## src/rtl/threshold_monitor.sv

```systemverilog
// rtl/threshold_monitor.sv - streaming threshold monitor with persistence filter, hysteresis and alarm FSM
//
// Purpose:
//   Compares each accepted sample against programmable high/low thresholds.
//   A run of PERSIST consecutive out-of-band samples enters an alarm state.
//   The alarm is left only once the sample is back inside the band by HYST LSBs.
//
// Ports:
//   clk         clock, rising edge
//   rst         synchronous active-high reset
//   din_valid   sample qualifier
//   din         unsigned sample
//   thr_hi      high threshold, sampled with din
//   thr_lo      low threshold, sampled with din
//   in_range    state is NORMAL
//   alarm_hi    state is HIGH
//   alarm_lo    state is LOW
//   cfg_err     last accepted sample had thr_lo > thr_hi
//   dout_valid  one-cycle pulse after each accepted sample
//   evt         one-cycle pulse on every state change
//   evt_code    state entered (0=INIT 1=NORMAL 2=HIGH 3=LOW), held between events
module threshold_monitor #(
  parameter int WIDTH   = 4,
  parameter int PERSIST = 3,
  parameter int HYST    = 2
) (
  input  logic             clk,
  input  logic             rst,
  input  logic             din_valid,
  input  logic [WIDTH-1:0] din,
  input  logic [WIDTH-1:0] thr_hi,
  input  logic [WIDTH-1:0] thr_lo,
  output logic             in_range,
  output logic             alarm_hi,
  output logic             alarm_lo,
  output logic             cfg_err,
  output logic             dout_valid,
  output logic             evt,
  output logic [1:0]       evt_code
);

  localparam int CW = $clog2(PERSIST + 1);
  localparam logic [CW-1:0]  PERSIST_C = CW'(PERSIST);
  localparam logic [WIDTH:0] HYST_X    = (WIDTH + 1)'(HYST);

  // Encoding equals the evt_code values so the entered state is reported directly.
  typedef enum logic [1:0] {
    S_INIT   = 2'd0,
    S_NORMAL = 2'd1,
    S_HIGH   = 2'd2,
    S_LOW    = 2'd3
  } state_t;

  state_t        state_q, state_d;
  logic [CW-1:0] hi_cnt_q, hi_cnt_d;
  logic [CW-1:0] lo_cnt_q, lo_cnt_d;
  logic          in_range_q, alarm_hi_q, alarm_lo_q;
  logic          cfg_err_q, dout_valid_q, evt_q;
  logic [1:0]    evt_code_q;

  logic          cfg_bad, gt, lt, exit_hi, exit_lo;
  logic [CW-1:0] hi_inc, lo_inc, hi_nxt, lo_nxt;

  always_comb begin
    cfg_bad = thr_lo > thr_hi;
    // An illegal threshold pair qualifies nothing, which also clears both counters.
    gt      = !cfg_bad && (din > thr_hi);
    lt      = !cfg_bad && (din < thr_lo);
    // One extra bit so din + HYST and thr_lo + HYST cannot wrap.
    exit_hi = ({1'b0, din} + HYST_X) <= {1'b0, thr_hi};
    exit_lo = {1'b0, din} >= ({1'b0, thr_lo} + HYST_X);

    hi_inc  = (hi_cnt_q == PERSIST_C) ? PERSIST_C : hi_cnt_q + CW'(1);
    lo_inc  = (lo_cnt_q == PERSIST_C) ? PERSIST_C : lo_cnt_q + CW'(1);
    hi_nxt  = gt ? hi_inc : '0;
    lo_nxt  = lt ? lo_inc : '0;

    state_d = state_q;
    if (!cfg_bad) begin
      case (state_q)
        S_INIT, S_NORMAL: begin
          if (hi_nxt == PERSIST_C)      state_d = S_HIGH;
          else if (lo_nxt == PERSIST_C) state_d = S_LOW;
          else                          state_d = S_NORMAL;
        end
        S_HIGH:  if (exit_hi) state_d = S_NORMAL;
        S_LOW:   if (exit_lo) state_d = S_NORMAL;
        default: state_d = S_INIT;
      endcase
    end

    // The counter of the active alarm direction is parked at zero while in that alarm.
    hi_cnt_d = (state_d == S_HIGH) ? '0 : hi_nxt;
    lo_cnt_d = (state_d == S_LOW)  ? '0 : lo_nxt;
  end

  always_ff @(posedge clk) begin
    if (rst) begin
      state_q      <= S_INIT;
      hi_cnt_q     <= '0;
      lo_cnt_q     <= '0;
      in_range_q   <= 1'b0;
      alarm_hi_q   <= 1'b0;
      alarm_lo_q   <= 1'b0;
      cfg_err_q    <= 1'b0;
      dout_valid_q <= 1'b0;
      evt_q        <= 1'b0;
      evt_code_q   <= 2'd0;
    end else if (din_valid) begin
      state_q      <= state_d;
      hi_cnt_q     <= hi_cnt_d;
      lo_cnt_q     <= lo_cnt_d;
      in_range_q   <= (state_d == S_NORMAL);
      alarm_hi_q   <= (state_d == S_HIGH);
      alarm_lo_q   <= (state_d == S_LOW);
      cfg_err_q    <= cfg_bad;
      dout_valid_q <= 1'b1;
      evt_q        <= (state_d != state_q);
      if (state_d != state_q) evt_code_q <= state_d;
    end else begin
      dout_valid_q <= 1'b0;
      evt_q        <= 1'b0;
    end
  end

  assign in_range   = in_range_q;
  assign alarm_hi   = alarm_hi_q;
  assign alarm_lo   = alarm_lo_q;
  assign cfg_err    = cfg_err_q;
  assign dout_valid = dout_valid_q;
  assign evt        = evt_q;
  assign evt_code   = evt_code_q;

endmodule

```

## config.mk

```make
export PLATFORM = ihp-sg13g2
export DESIGN_NAME = threshold_monitor
export DESIGN_NICKNAME = d
export VERILOG_FILES = /design/src/rtl/threshold_monitor.sv
export SDC_FILE = /design/constraint.sdc
export NUM_CORES = 1
export LEC_CHECK = 0
export BUFFER_PORTS_ARGS = -buffer_cell sg13g2_buf_4
export CAP_MARGIN = 20
export CELL_PAD_IN_SITES_DETAIL_PLACEMENT = 1
export CELL_PAD_IN_SITES_GLOBAL_PLACEMENT = 2
export CORE_MARGIN = 20
export CORE_UTILIZATION = 35
export DETAILED_ROUTE_END_ITERATION = 8
export PLACE_DENSITY_LB_ADDON = 0.1
export SLEW_MARGIN = 25
export SYNTH_ARGS = -nofsm -noshare
export SYNTH_HDL_FRONTEND = slang
export SYNTH_SLANG_ARGS = --single-unit
```

## constraint.sdc

```tcl
create_clock -name clk -period 1.9 [get_ports clk]
set_input_delay 0.38 -clock clk [delete_from_list [all_inputs] [get_ports clk]]
set_output_delay 0.38 -clock clk [all_outputs]
set_load 0.01 [all_outputs]
```

# Yosys cells after proc, flatten, opt, wreduce, memory -nomap -nowiden

Cells that the tools add are included.

Bits in registers: 14
Latch bits: 0
Memory bits (writable): 0
ROM bits: 0
Bits of input ports: 15
Output and inout port bits: 8
Word-level logic and storage cells: 51
Memories: 0

Add/subtract/negate cells: 4
Multipliers: 0
Divide/modulo/power cells: 0
$lt $le $gt $ge: 5
Equality and inequality tests: 11
Shifts and indexed selects: 0
Muxes and demuxes: 13
Bitwise gates (word level): 1
Reductions and logical operators: 7

Operator list:

| kind                                                 | count |
|---|---|
| two-way mux 2 bit                                    | 11 |
| equality test 2 bit (second input constant)          | 8 |
| adder 4 x 2 -> 5 bit (second input constant)         | 2 |
| greater-than comparator 4 bit                        | 2 |
| one-hot mux 2 bit (3 select lines)                   | 1 |
| greater-or-equal comparator 4 x 5 -> 1 bit           | 1 |
| <= comparator 5 x 4 -> 1 bit                         | 1 |
| adder 2 x 1 -> 2 bit (second input constant)         | 2 |
| equality test 2 x 1 -> 1 bit (second input constant) | 2 |
| less-than comparator 4 bit                           | 1 |
| OR reduction 2 bit                                   | 2 |
| logical AND 1 bit                                    | 2 |
| logical NOT 2 bit                                    | 1 |
| != test 2 bit                                        | 1 |
| AND reduction 2 bit                                  | 1 |
| logical NOT 1 bit                                    | 1 |
| two-way mux 1 bit                                    | 1 |
| inverter 1 bit                                       | 1 |

# Longest topological paths before layout

Gate-level depths: netlist of run 1.

Depth in word-level cells: 11
Depth in mapped cells: 8

# Worst setup path before layout of run 1

No wires, ideal clock.

Kind: in2reg
Start point: input thr_lo[0]
End point: register evt_code_q[1] (netlist: evt_code[1])
Data arrival time: 1.356 ns
Setup slack: 0.422 ns
Stages on the path: 7
Path buffers: 0
Cell sequence: nor2b_1 > a221oi_1 > nor4_2 > a22oi_1 > a21oi_2 > a221oi_1 > mux2_1

Word-level cells in the longest chain between the ends: 11

RTL lines:

| item                                 | RTL line | source |
|---|---|---|
| from (decl)                          | 32       | `input logic [WIDTH-1:0] thr_lo,` |
| greater-than comparator 4 bit        | 65       | `cfg_bad = thr_lo > thr_hi;` |
| logical NOT 1 bit                    | --       |  |
| logical AND 1 bit                    | 68       | `lt = !cfg_bad && (din < thr_lo);` |
| two-way mux 2 bit                    | 76       | `lo_nxt = lt ? lo_inc : '0;` |
| equality test 2 bit                  | 83       | `else if (lo_nxt == PERSIST_C) state_d = S_LOW;` |
| two-way mux 2 bit                    | 83       |  |
| two-way mux 2 bit                    | 82       | `if (hi_nxt == PERSIST_C) state_d = S_HIGH;` |
| one-hot mux 2 bit (3 select lines)   | 80       | `case (state_q)` |
| two-way mux 2 bit *                  | 79       | `if (!cfg_bad) begin` |
| != test 2 bit                        | 119      | `if (state_d != state_q) evt_code_q <= state_d;` |
| AND reduction 2 bit (no source line) | --       |  |
| to (signal assigned)                 | 119      |  |
| to (decl)                            | 59       | `logic [1:0] evt_code_q;` |

Every way passes the cells marked *; elsewhere a longest branch is shown, timed or not.
A chain may end at the register's enable or synchronous reset.

# Worst setup path in the final report of run 1

Ends and elaborated chain as after synthesis.

==> flow_summary.toml, run 1 <==
[clocking]
path_clk_slew_ns = 0.05
cts_made_buffers = 3
cts-root-buf = "buf_4"
cts_tree = "built"
cts.repair.resized = 0
clock_latency_ns = 0.18
cts.sinks = 14
cts_setup_buffers = 0
max-clock-path-buffers = 2
cts_max_level = 1
cts-hold-fix-buffers = 0

[synthesis]
postSynthCellCount = 152
synth_area_mm2 = 0.002101
yosys.area.top_type_share_pct = 32.64
yosysTopAreaCell = "dfrbpq_1"
synth.ff_latch_count = 14
synthFlopType = "dfrbpq_1"
synth.top_cells.by_count = "o21ai_1 (16), dfrbpq_1 (14), a21oi_1 (13)"
ys_seq_area_share_pct = 32.64
yosysWarnings = 1
yosys-top-cells-area = "dfrbpq_1 (33%), o21ai_1 (6.9%), a221oi_1 (6.2%)"
syn_area_per_cell_um2 = 13.82
yosysMostFrequentCell = "o21ai_1"
synth.distinct_cells = 33

[finish]
finalCoreUtilization_pct = 45.15
drive_gt1_share_pct = 20.53
fin_nets = 207
fillers = 409
n_antenna_cell = 0
area_growth_pct = 19.26

[worst_setup_path]
path_buf_inv = 1
critPathCaptureType = "flop"
critPathTopFamily = "compound AO/OA/AOI/OAI gates"
critPathSlowestCell = "a221oi_1"
critPathMaxStageDelay_ns = 0.32
cp_cell_sequence = "buf_4, nor2b_1, a221oi_1, o21ai_1, nand3_1, a21oi_2, a221oi_1, mux2_1"
critPathLaunchType = "input port"
worstPathMaxFanout = 4
crit_type = "in2reg"
crit_required_ns = 1.97
cp.arrival_ns = 1.66
crit_path_frequent_cell = "a221oi_1"

[floorplan]
die_h_um = 117.5
tap_cells = 0
num_io_pins = 23
rows = 19
core-area_mm2 = 0.005550
die_x_um = 117.5
start_util_pct = 37.86
dieArea_mm2 = 0.01380

[sta]
setup-violations-final = 0
max_slew_margin_pct = 85.99
period_share_pct = 84.03
rsz0062_at_grt = "false"
hold_violations = 0
drv_fanout = 0
drv_slew = 0
worst_pin_slew_ns = 0.3513
fin_crit_ns = 1.597
tns_ns = 0
fin_skew_ns = 0.002522
max_freq_mhz = 626.3
holdWs_ns = 0.3051

[placement]
place_hpwl_um = 3910
gp_congestion = 0.4785
port_buffers = 22

[drt]
vias_per_cell = 6.174
wl_per_cell_um = 24.77
ant_nets = 0
vias = 1173
first_iter_violations = 53
firstDrtPassIters = 4
drc = 0
wirelength_um = 4706

[power_and_ir_drop]
total_leakage_power_uw = 0.1834
power_density_mw_per_mm2 = 262.7
ir_drop_mv = 3.979

[global_route]
grt_pass1_vias = 1266
gr-usage-metal3_pct = 8.273
grt_max_degree = 9
grtUsagemetal2_pct = 11.92
gr-usage-all-layers_pct = 4.938
antenna_found_initial = 0
grt.busiest_layer = "Metal2"
grt_pass1_wl_um = 7862
use_metal4_pct = 0
overflow = 0

[min_path]
hold_path_class = "reg2reg"

[job]
drv_cap = 0

[status]
status = "completed"
-- worst register-to-register path, stage by stage, from the launching register on --
cell and delay, ns:
dfrbpq_1 0.25, inv_1 0.08, a21o_1 0.11, o21ai_1 0.14, o21ai_1 0.15, a221oi_1 0.25
mux2_1 0.21
-- flip-flops by register name, indices dropped and copies added, names as in the netlist --
name and cells:
cfg_err 1, evt 1, evt_code 2, hi_cnt_q 2, alarm_hi 1, alarm_lo 1, lo_cnt_q 2, in_range 1
dout_valid 1, state_q 2
-- placed cells by master (no fill, tap or decap), drive strengths merged, types with 9 or more instances in the layout --
master and count:
nand2 11, nand2b 10, inv 11, o21ai 16
a221oi 9, dfrbpq 14, tiehi 14, nor2 11
nor3 12, a21oi 14, nand3 9, buf 28
nor2b 10
-- metal layers --
metal / part of all wire (%) / wire length (um) / vias to the layer above
Metal1: - / - / 630
Metal2: 54 / 2526 / 526
Metal3: 45 / 2121 / 17
Metal4: 1.3 / 59 / 0
Metal5: 0 / 0 / -
-- kinds of logic after synthesis --
logic type,synth area share [%]
flip-flops,32.64
multiplexers,0.8636
other,0.3454
buffers and inverters,6.736
AO/OA/AOI/OAI,24.78
AND/OR/NAND/NOR,34.63
-- power by group --
part           switching [uW]  internal, uW
Clock                    59.0          58.3
Sequential               5.05           412
Combinational            70.8          52.4
-- worst paths after layout --
kind | endpoint | slack [ns] | depth (start not counted) | startpoint
worst min-delay path | hi_cnt_q[0] | 0.31 | 2 | hi_cnt_q[0]
worst min register to register | hi_cnt_q[0] | 0.31 | 2 | hi_cnt_q[0]
worst max register to register | evt_code[1] | 0.60 | 6 | state_q[0]
worst max-delay path | evt_code[1] | 0.30 | 8 | thr_lo[0]
-- cell type report --
class	instances	area [um^2]	area share (%)
inverter	11	67.13	2.679
sequential	14	685.8	27.37
timing repair buffer	25	341.1	13.61
tie	14	101.6	4.055
clock buffer	3	43.55	1.738
multi-input combinational	123	1266	50.54
-- per-stage QoR --
| step | cell area [um^2] | total power (uW) | std cells | setup WS (ns) |
|---|---|---|---|---|
| detailed placement | 2462 | 545.1 | 187 | 0.1386 |
| floorplan | 2195 | 497.6 | 165 | 0.4217 |
| global route | 2506 | 686.2 | 190 | 0.2442 |
| finish | 2506 | 658.1 | 190 | 0.3034 |
| CTS | 2506 | 663.2 | 190 | 0.3301 |
| global placement | 2462 | 543.6 | 187 | 0.1813 |
No activity file was read; power rests on OpenSTA's default activity.
==> run 2: changes to the inputs <==
==> constraint.sdc (replaced) <==
create_clock -name clk -period 1.5 [get_ports clk]
set_input_delay 0.3 -clock clk [delete_from_list [all_inputs] [get_ports clk]]
set_output_delay 0.3 -clock clk [all_outputs]
set_load 0.01 [all_outputs]
==> run 2 against run 1 <==
- flip-flop and latch count is the same
- die area did not move
- critical endpoint is now evt_code[0]
- clock skew down 0.0016 ns
- total power is 30% higher
==> flow_summary.toml, run 2 (synthesis results as in run 1) <==
[status]
status = "completed"

[placement]
dpl_worst_slack_ns = -0.09076
place_hpwl_um = 4260
gp_congestion = 0.4753
port_buffers = 22

[finish]
n_antenna_cell = 0
layout_common_cells = "buf_1 (28), buf_4 (25), o21ai_1 (16)"
regArea_um2 = 685.8
drive_gt1_share_pct = 19.63
fillers = 417
fin_nets = 236
area_growth_pct = 29.62
layout_commonest_cell = "buf_1"
multi_input_area_mm2 = 0.001266

[drt]
wl_per_cell_um = 22.94
first_iter_violations = 57
vias = 1266
vias_per_cell = 5.781
wirelength_um = 5024
drc = 0
firstDrtPassIters = 4
ant_nets = 0

[clocking]
cts.repair.resized = 0
cts_setup_buffers = 0
cts.sinks = 14
path_clk_slew_ns = 0.05
cts-root-buf = "buf_4"
cts-hold-fix-buffers = 0
clock_latency_ns = 0.18
cts_max_level = 1
max-clock-path-buffers = 2
cts_made_buffers = 3
cts_tree = "built"

[min_path]
hold_path_class = "in2reg"

[global_route]
antenna_found_initial = 0
gr-usage-all-layers_pct = 5.263
grt_max_degree = 9
grt_pass1_vias = 1384
grt.busiest_layer = "Metal2"
grtUsagemetal2_pct = 12.81
overflow = 0
use_metal4_pct = 0
gr-usage-metal3_pct = 8.737
grt_pass1_wl_um = 8424

[worst_setup_path]
critPathLaunchType = "input port"
crit_required_ns = 1.57
cp.arrival_ns = 1.48
worstPathMaxFanout = 4
crit_type = "in2reg"
critPathCaptureType = "flop"

[power_and_ir_drop]
total_leakage_power_uw = 0.1679
p_switching_uw = 180.0
clkPwrFrac_pct = 17.8
combPwrFrac_pct = 20.3
internal_power_uw = 674.9
ir_drop_mv = 6.939
seq_power_share_pct = 61.9
power_density_mw_per_mm2 = 314.0
swShare_pct = 21.05

[sta]
max_slew_margin_pct = 87.68
period_share_pct = 94.17
finalWorstSetupSlack_ns = 0.08741
setup-violations-final = 0
worst_pin_slew_ns = 0.3089
fin_skew_ns = 0.0009174
max_freq_mhz = 707.9
holdWs_ns = 0.3071
fin_crit_ns = 1.413
drv_fanout = 0
rsz0062_at_grt = "false"
hold_violations = 0
drv_slew = 0

[floorplan]
num_io_pins = 23
rows = 19
die_x_um = 117.5
core-area_mm2 = 0.005550
die_h_um = 117.5
tap_cells = 0
start_util_pct = 37.86
dieArea_mm2 = 0.01380

[job]
drv_cap = 0
## run 2: cell count changes in the layout (fill, tap and decap cells not counted), sizes merged
| cell | before | now |
|---|---|---|
| buf | 28 | 57 |
## run 2: through the flow
step	total power, uW	instance area, um^2	utilization, %	setup TNS (ns)	cells
3_5_place_dp	709.7	2673	48.15	-0.7161	215
6_report	855.1	2723	49.07	0	219
5_1_grt	893.2	2723	49.07	0	219
3_3_place_gp	704.8	2673	48.15	-0.1665	215
4_1_cts	859.2	2716	48.94	0	218
2_1_floorplan	630.2	2195	-	0	165
## run 2: power groups by stage
| stage | logic (uW) | registers, uW | clock network (uW) |
|---|---|---|---|
| 6_report | 174 | 529 | 152 |
| 2_1_floorplan | 93.9 | 536 | 0 |
| 4_1_cts | 175 | 529 | 156 |
| 3_5_place_dp | 174 | 536 | 0 |
| 5_1_grt | 194 | 529 | 170 |
| 3_3_place_gp | 169 | 536 | 0 |
## run 2: cell type report
class / count / area share (%)
clock buffer: 3 / 1.599
inverter: 11 / 2.465
multi-input combinational: 123 / 46.50
sequential: 14 / 25.18
tie: 14 / 3.731
timing repair buffer: 54 / 20.52
## run 2: layer usage
metal   up-vias  wire (um)  part of all wire (%)
Metal5        -          0                     0
Metal4        0         47                  0.94
Metal3       12       2263                    45
Metal2      572       2713                    54
Metal1      682          -                     -
## run 2: final timing paths
| kind | from | to | slack [ns] | depth (start not counted) |
|---|---|---|---|---|
| max | din[2] | evt_code[0] | 0.09 | 11 |
| min | din_valid | lo_cnt_q[1] | 0.31 | 2 |
| max reg2reg | state_q[1] | alarm_lo | 0.26 | 6 |
| min reg2reg | in_range | in_range | 0.31 | 2 |
## run 2: critical path: stages
cell and delay, ns:
buf_4 0.06, inv_2 0.03, buf_2 0.08, buf_1 0.07, a21oi_1 0.07, nor4_2 0.21
a21oi_1 0.16, o21ai_1 0.16, buf_1 0.12, a221oi_1 0.09, a21o_1 0.13
==> run 3: changes to the inputs <==
--- a/config.mk
+++ b/config.mk
@@ -13,6 +13,7 @@
 export CORE_UTILIZATION = 35
 export DETAILED_ROUTE_END_ITERATION = 8
 export PLACE_DENSITY_LB_ADDON = 0.1
+export REMOVE_ABC_BUFFERS = 1
 export SLEW_MARGIN = 25
 export SYNTH_ARGS = -nofsm -noshare
 export SYNTH_HDL_FRONTEND = slang
==> run 3 against run 2 <==
- clock skew hardly changed
- clock power about the same
- fmax fell by 3.5%
- register-to-register slack worse by 0.05 ns
- flip-flop and latch count did not move
- combinational power rose by 9%
- critical path depth unchanged
- largest power group unchanged
- utilization rose by 2.0 points
- wire length up 9.1%
- worst hold slack worse by 0.0018 ns
- die area stayed put
==> flow_summary.toml, run 3 (synthesis results as in run 1) <==
[floorplan]
die_h_um = 117.5
core-area_mm2 = 0.005550
rows = 19
tap_cells = 0
dieArea_mm2 = 0.01380
die_x_um = 117.5
start_util_pct = 37.86
num_io_pins = 23

[worst_setup_path]
rrSetupSlack_ns = 0.21
worstPathMaxFanout = 4
critPathLaunchType = "input port"
cp.arrival_ns = 1.51
critPathCaptureType = "flop"
crit_type = "in2reg"
crit_required_ns = 1.54

[power_and_ir_drop]
p_total_uw = 867.7
power_density_mw_per_mm2 = 306.2
total_leakage_power_uw = 0.1581
ir_drop_mv = 2.143

[drt]
wl_per_cell_um = 24.25
drc = 0
vias_per_cell = 5.748
vias = 1299
first_iter_violations = 52
ant_nets = 0
wirelength_um = 5480
firstDrtPassIters = 4

[clocking]
cts.sinks = 14
cts_max_level = 1
clock_latency_ns = 0.17
cts_made_buffers = 3
cts_tree = "built"
max-clock-path-buffers = 2
cts-root-buf = "buf_4"
path_clk_slew_ns = 0.05

[status]
status = "completed"

[sta]
period_share_pct = 97.54
holdWs_ns = 0.3053
fin_crit_ns = 1.463
drv_slew = 0
drv_fanout = 0
max_slew_margin_pct = 89.65
max_freq_mhz = 683.5
tns_ns = 0
fin_skew_ns = 0.0008935
setup-violations-final = 0
hold_violations = 0
worst_pin_slew_ns = 0.2596
rsz0062_at_grt = "true"

[placement]
port_buffers = 22
gp_congestion = 0.4652
place_hpwl_um = 4583

[finish]
layout_commonest_cell = "buf_1"
n_antenna_cell = 0
multi_input_area_mm2 = 0.001310
drive_gt1_share_pct = 23.45
regArea_um2 = 685.8
fin_nets = 243
fillers = 419
area_growth_pct = 34.89
layout_common_cells = "buf_1 (34), buf_4 (25), o21ai_1 (16)"

[global_route]
gr-usage-all-layers_pct = 5.580
grt_max_degree = 9
overflow = 0
grt_pass1_wl_um = 8928
antenna_found_initial = 0
grt_pass1_vias = 1434

[job]
drv_cap = 0

[min_path]
hold_path_class = "in2reg"
==> run 3: cell count changes in the layout (fill, tap and decap cells not counted), sizes merged <==
cell	change
buf	+7
==> run 3: metal layers <==
metal   vias up  wire [um]  track usage, %
Metal1      697          -               -
Metal3       28       2263           8.660
Metal5        -          0               0
Metal2      574       3106           14.38
Metal4        0        110               0
==> run 3: repair_timing <==
item | in CTS | in global routing
hold endpoints to repair | 0 | 0
resized for setup | 0 | 14
hold buffers | 0 | 0
setup endpoints to repair | 0 | 11
setup buffers | 0 | 7
==> run 3: where the power goes <==
group	internal [uW]	total (uW)	switching [uW]
registers	522	530	7.22
logic	86.4	189	103
clock network	73.8	149	74.7
total	683	868	185
==> run 3: layout make-up <==
cell class	instances	area share (%)
Multi-Input combinational cell	123	46.22
Sequential cell	14	24.20
Timing Repair Buffer	61	22.09
Tie cell	14	3.585
Inverter	11	2.369
Clock buffer	3	1.536
==> run 3: path summary, 6_finish.rpt <==
check	from	endpoint	depth (start not counted)
max	thr_lo[1]	in_range	11
min	din_valid	lo_cnt_q[1]	2
max reg2reg	lo_cnt_q[1]	alarm_lo	7
min reg2reg	hi_cnt_q[0]	hi_cnt_q[0]	2
==> run 3: critical path, cell delays in order <==
cell and delay (ns):
buf_4 0.06, nand2b_1 0.08, a221oi_1 0.25, buf_1 0.14
buf_1 0.08, nor3_2 0.03, a221oi_1 0.15, a21o_2 0.18
buf_1 0.07, nor2_1 0.04, o21ai_1 0.11
==> run 3: metrics by stage <==
step                cell area (um^2)  cells  setup WS (ns)  utilization, %
floorplan                       2121    162         0.1017               -
CTS                             2725    220        0.03683           49.10
global route                    2834    226       -0.02618           51.06
finish                          2834    226        0.03686           51.06
global placement                2682    217       -0.08905           48.32
detailed placement              2682    217        -0.1486           48.32
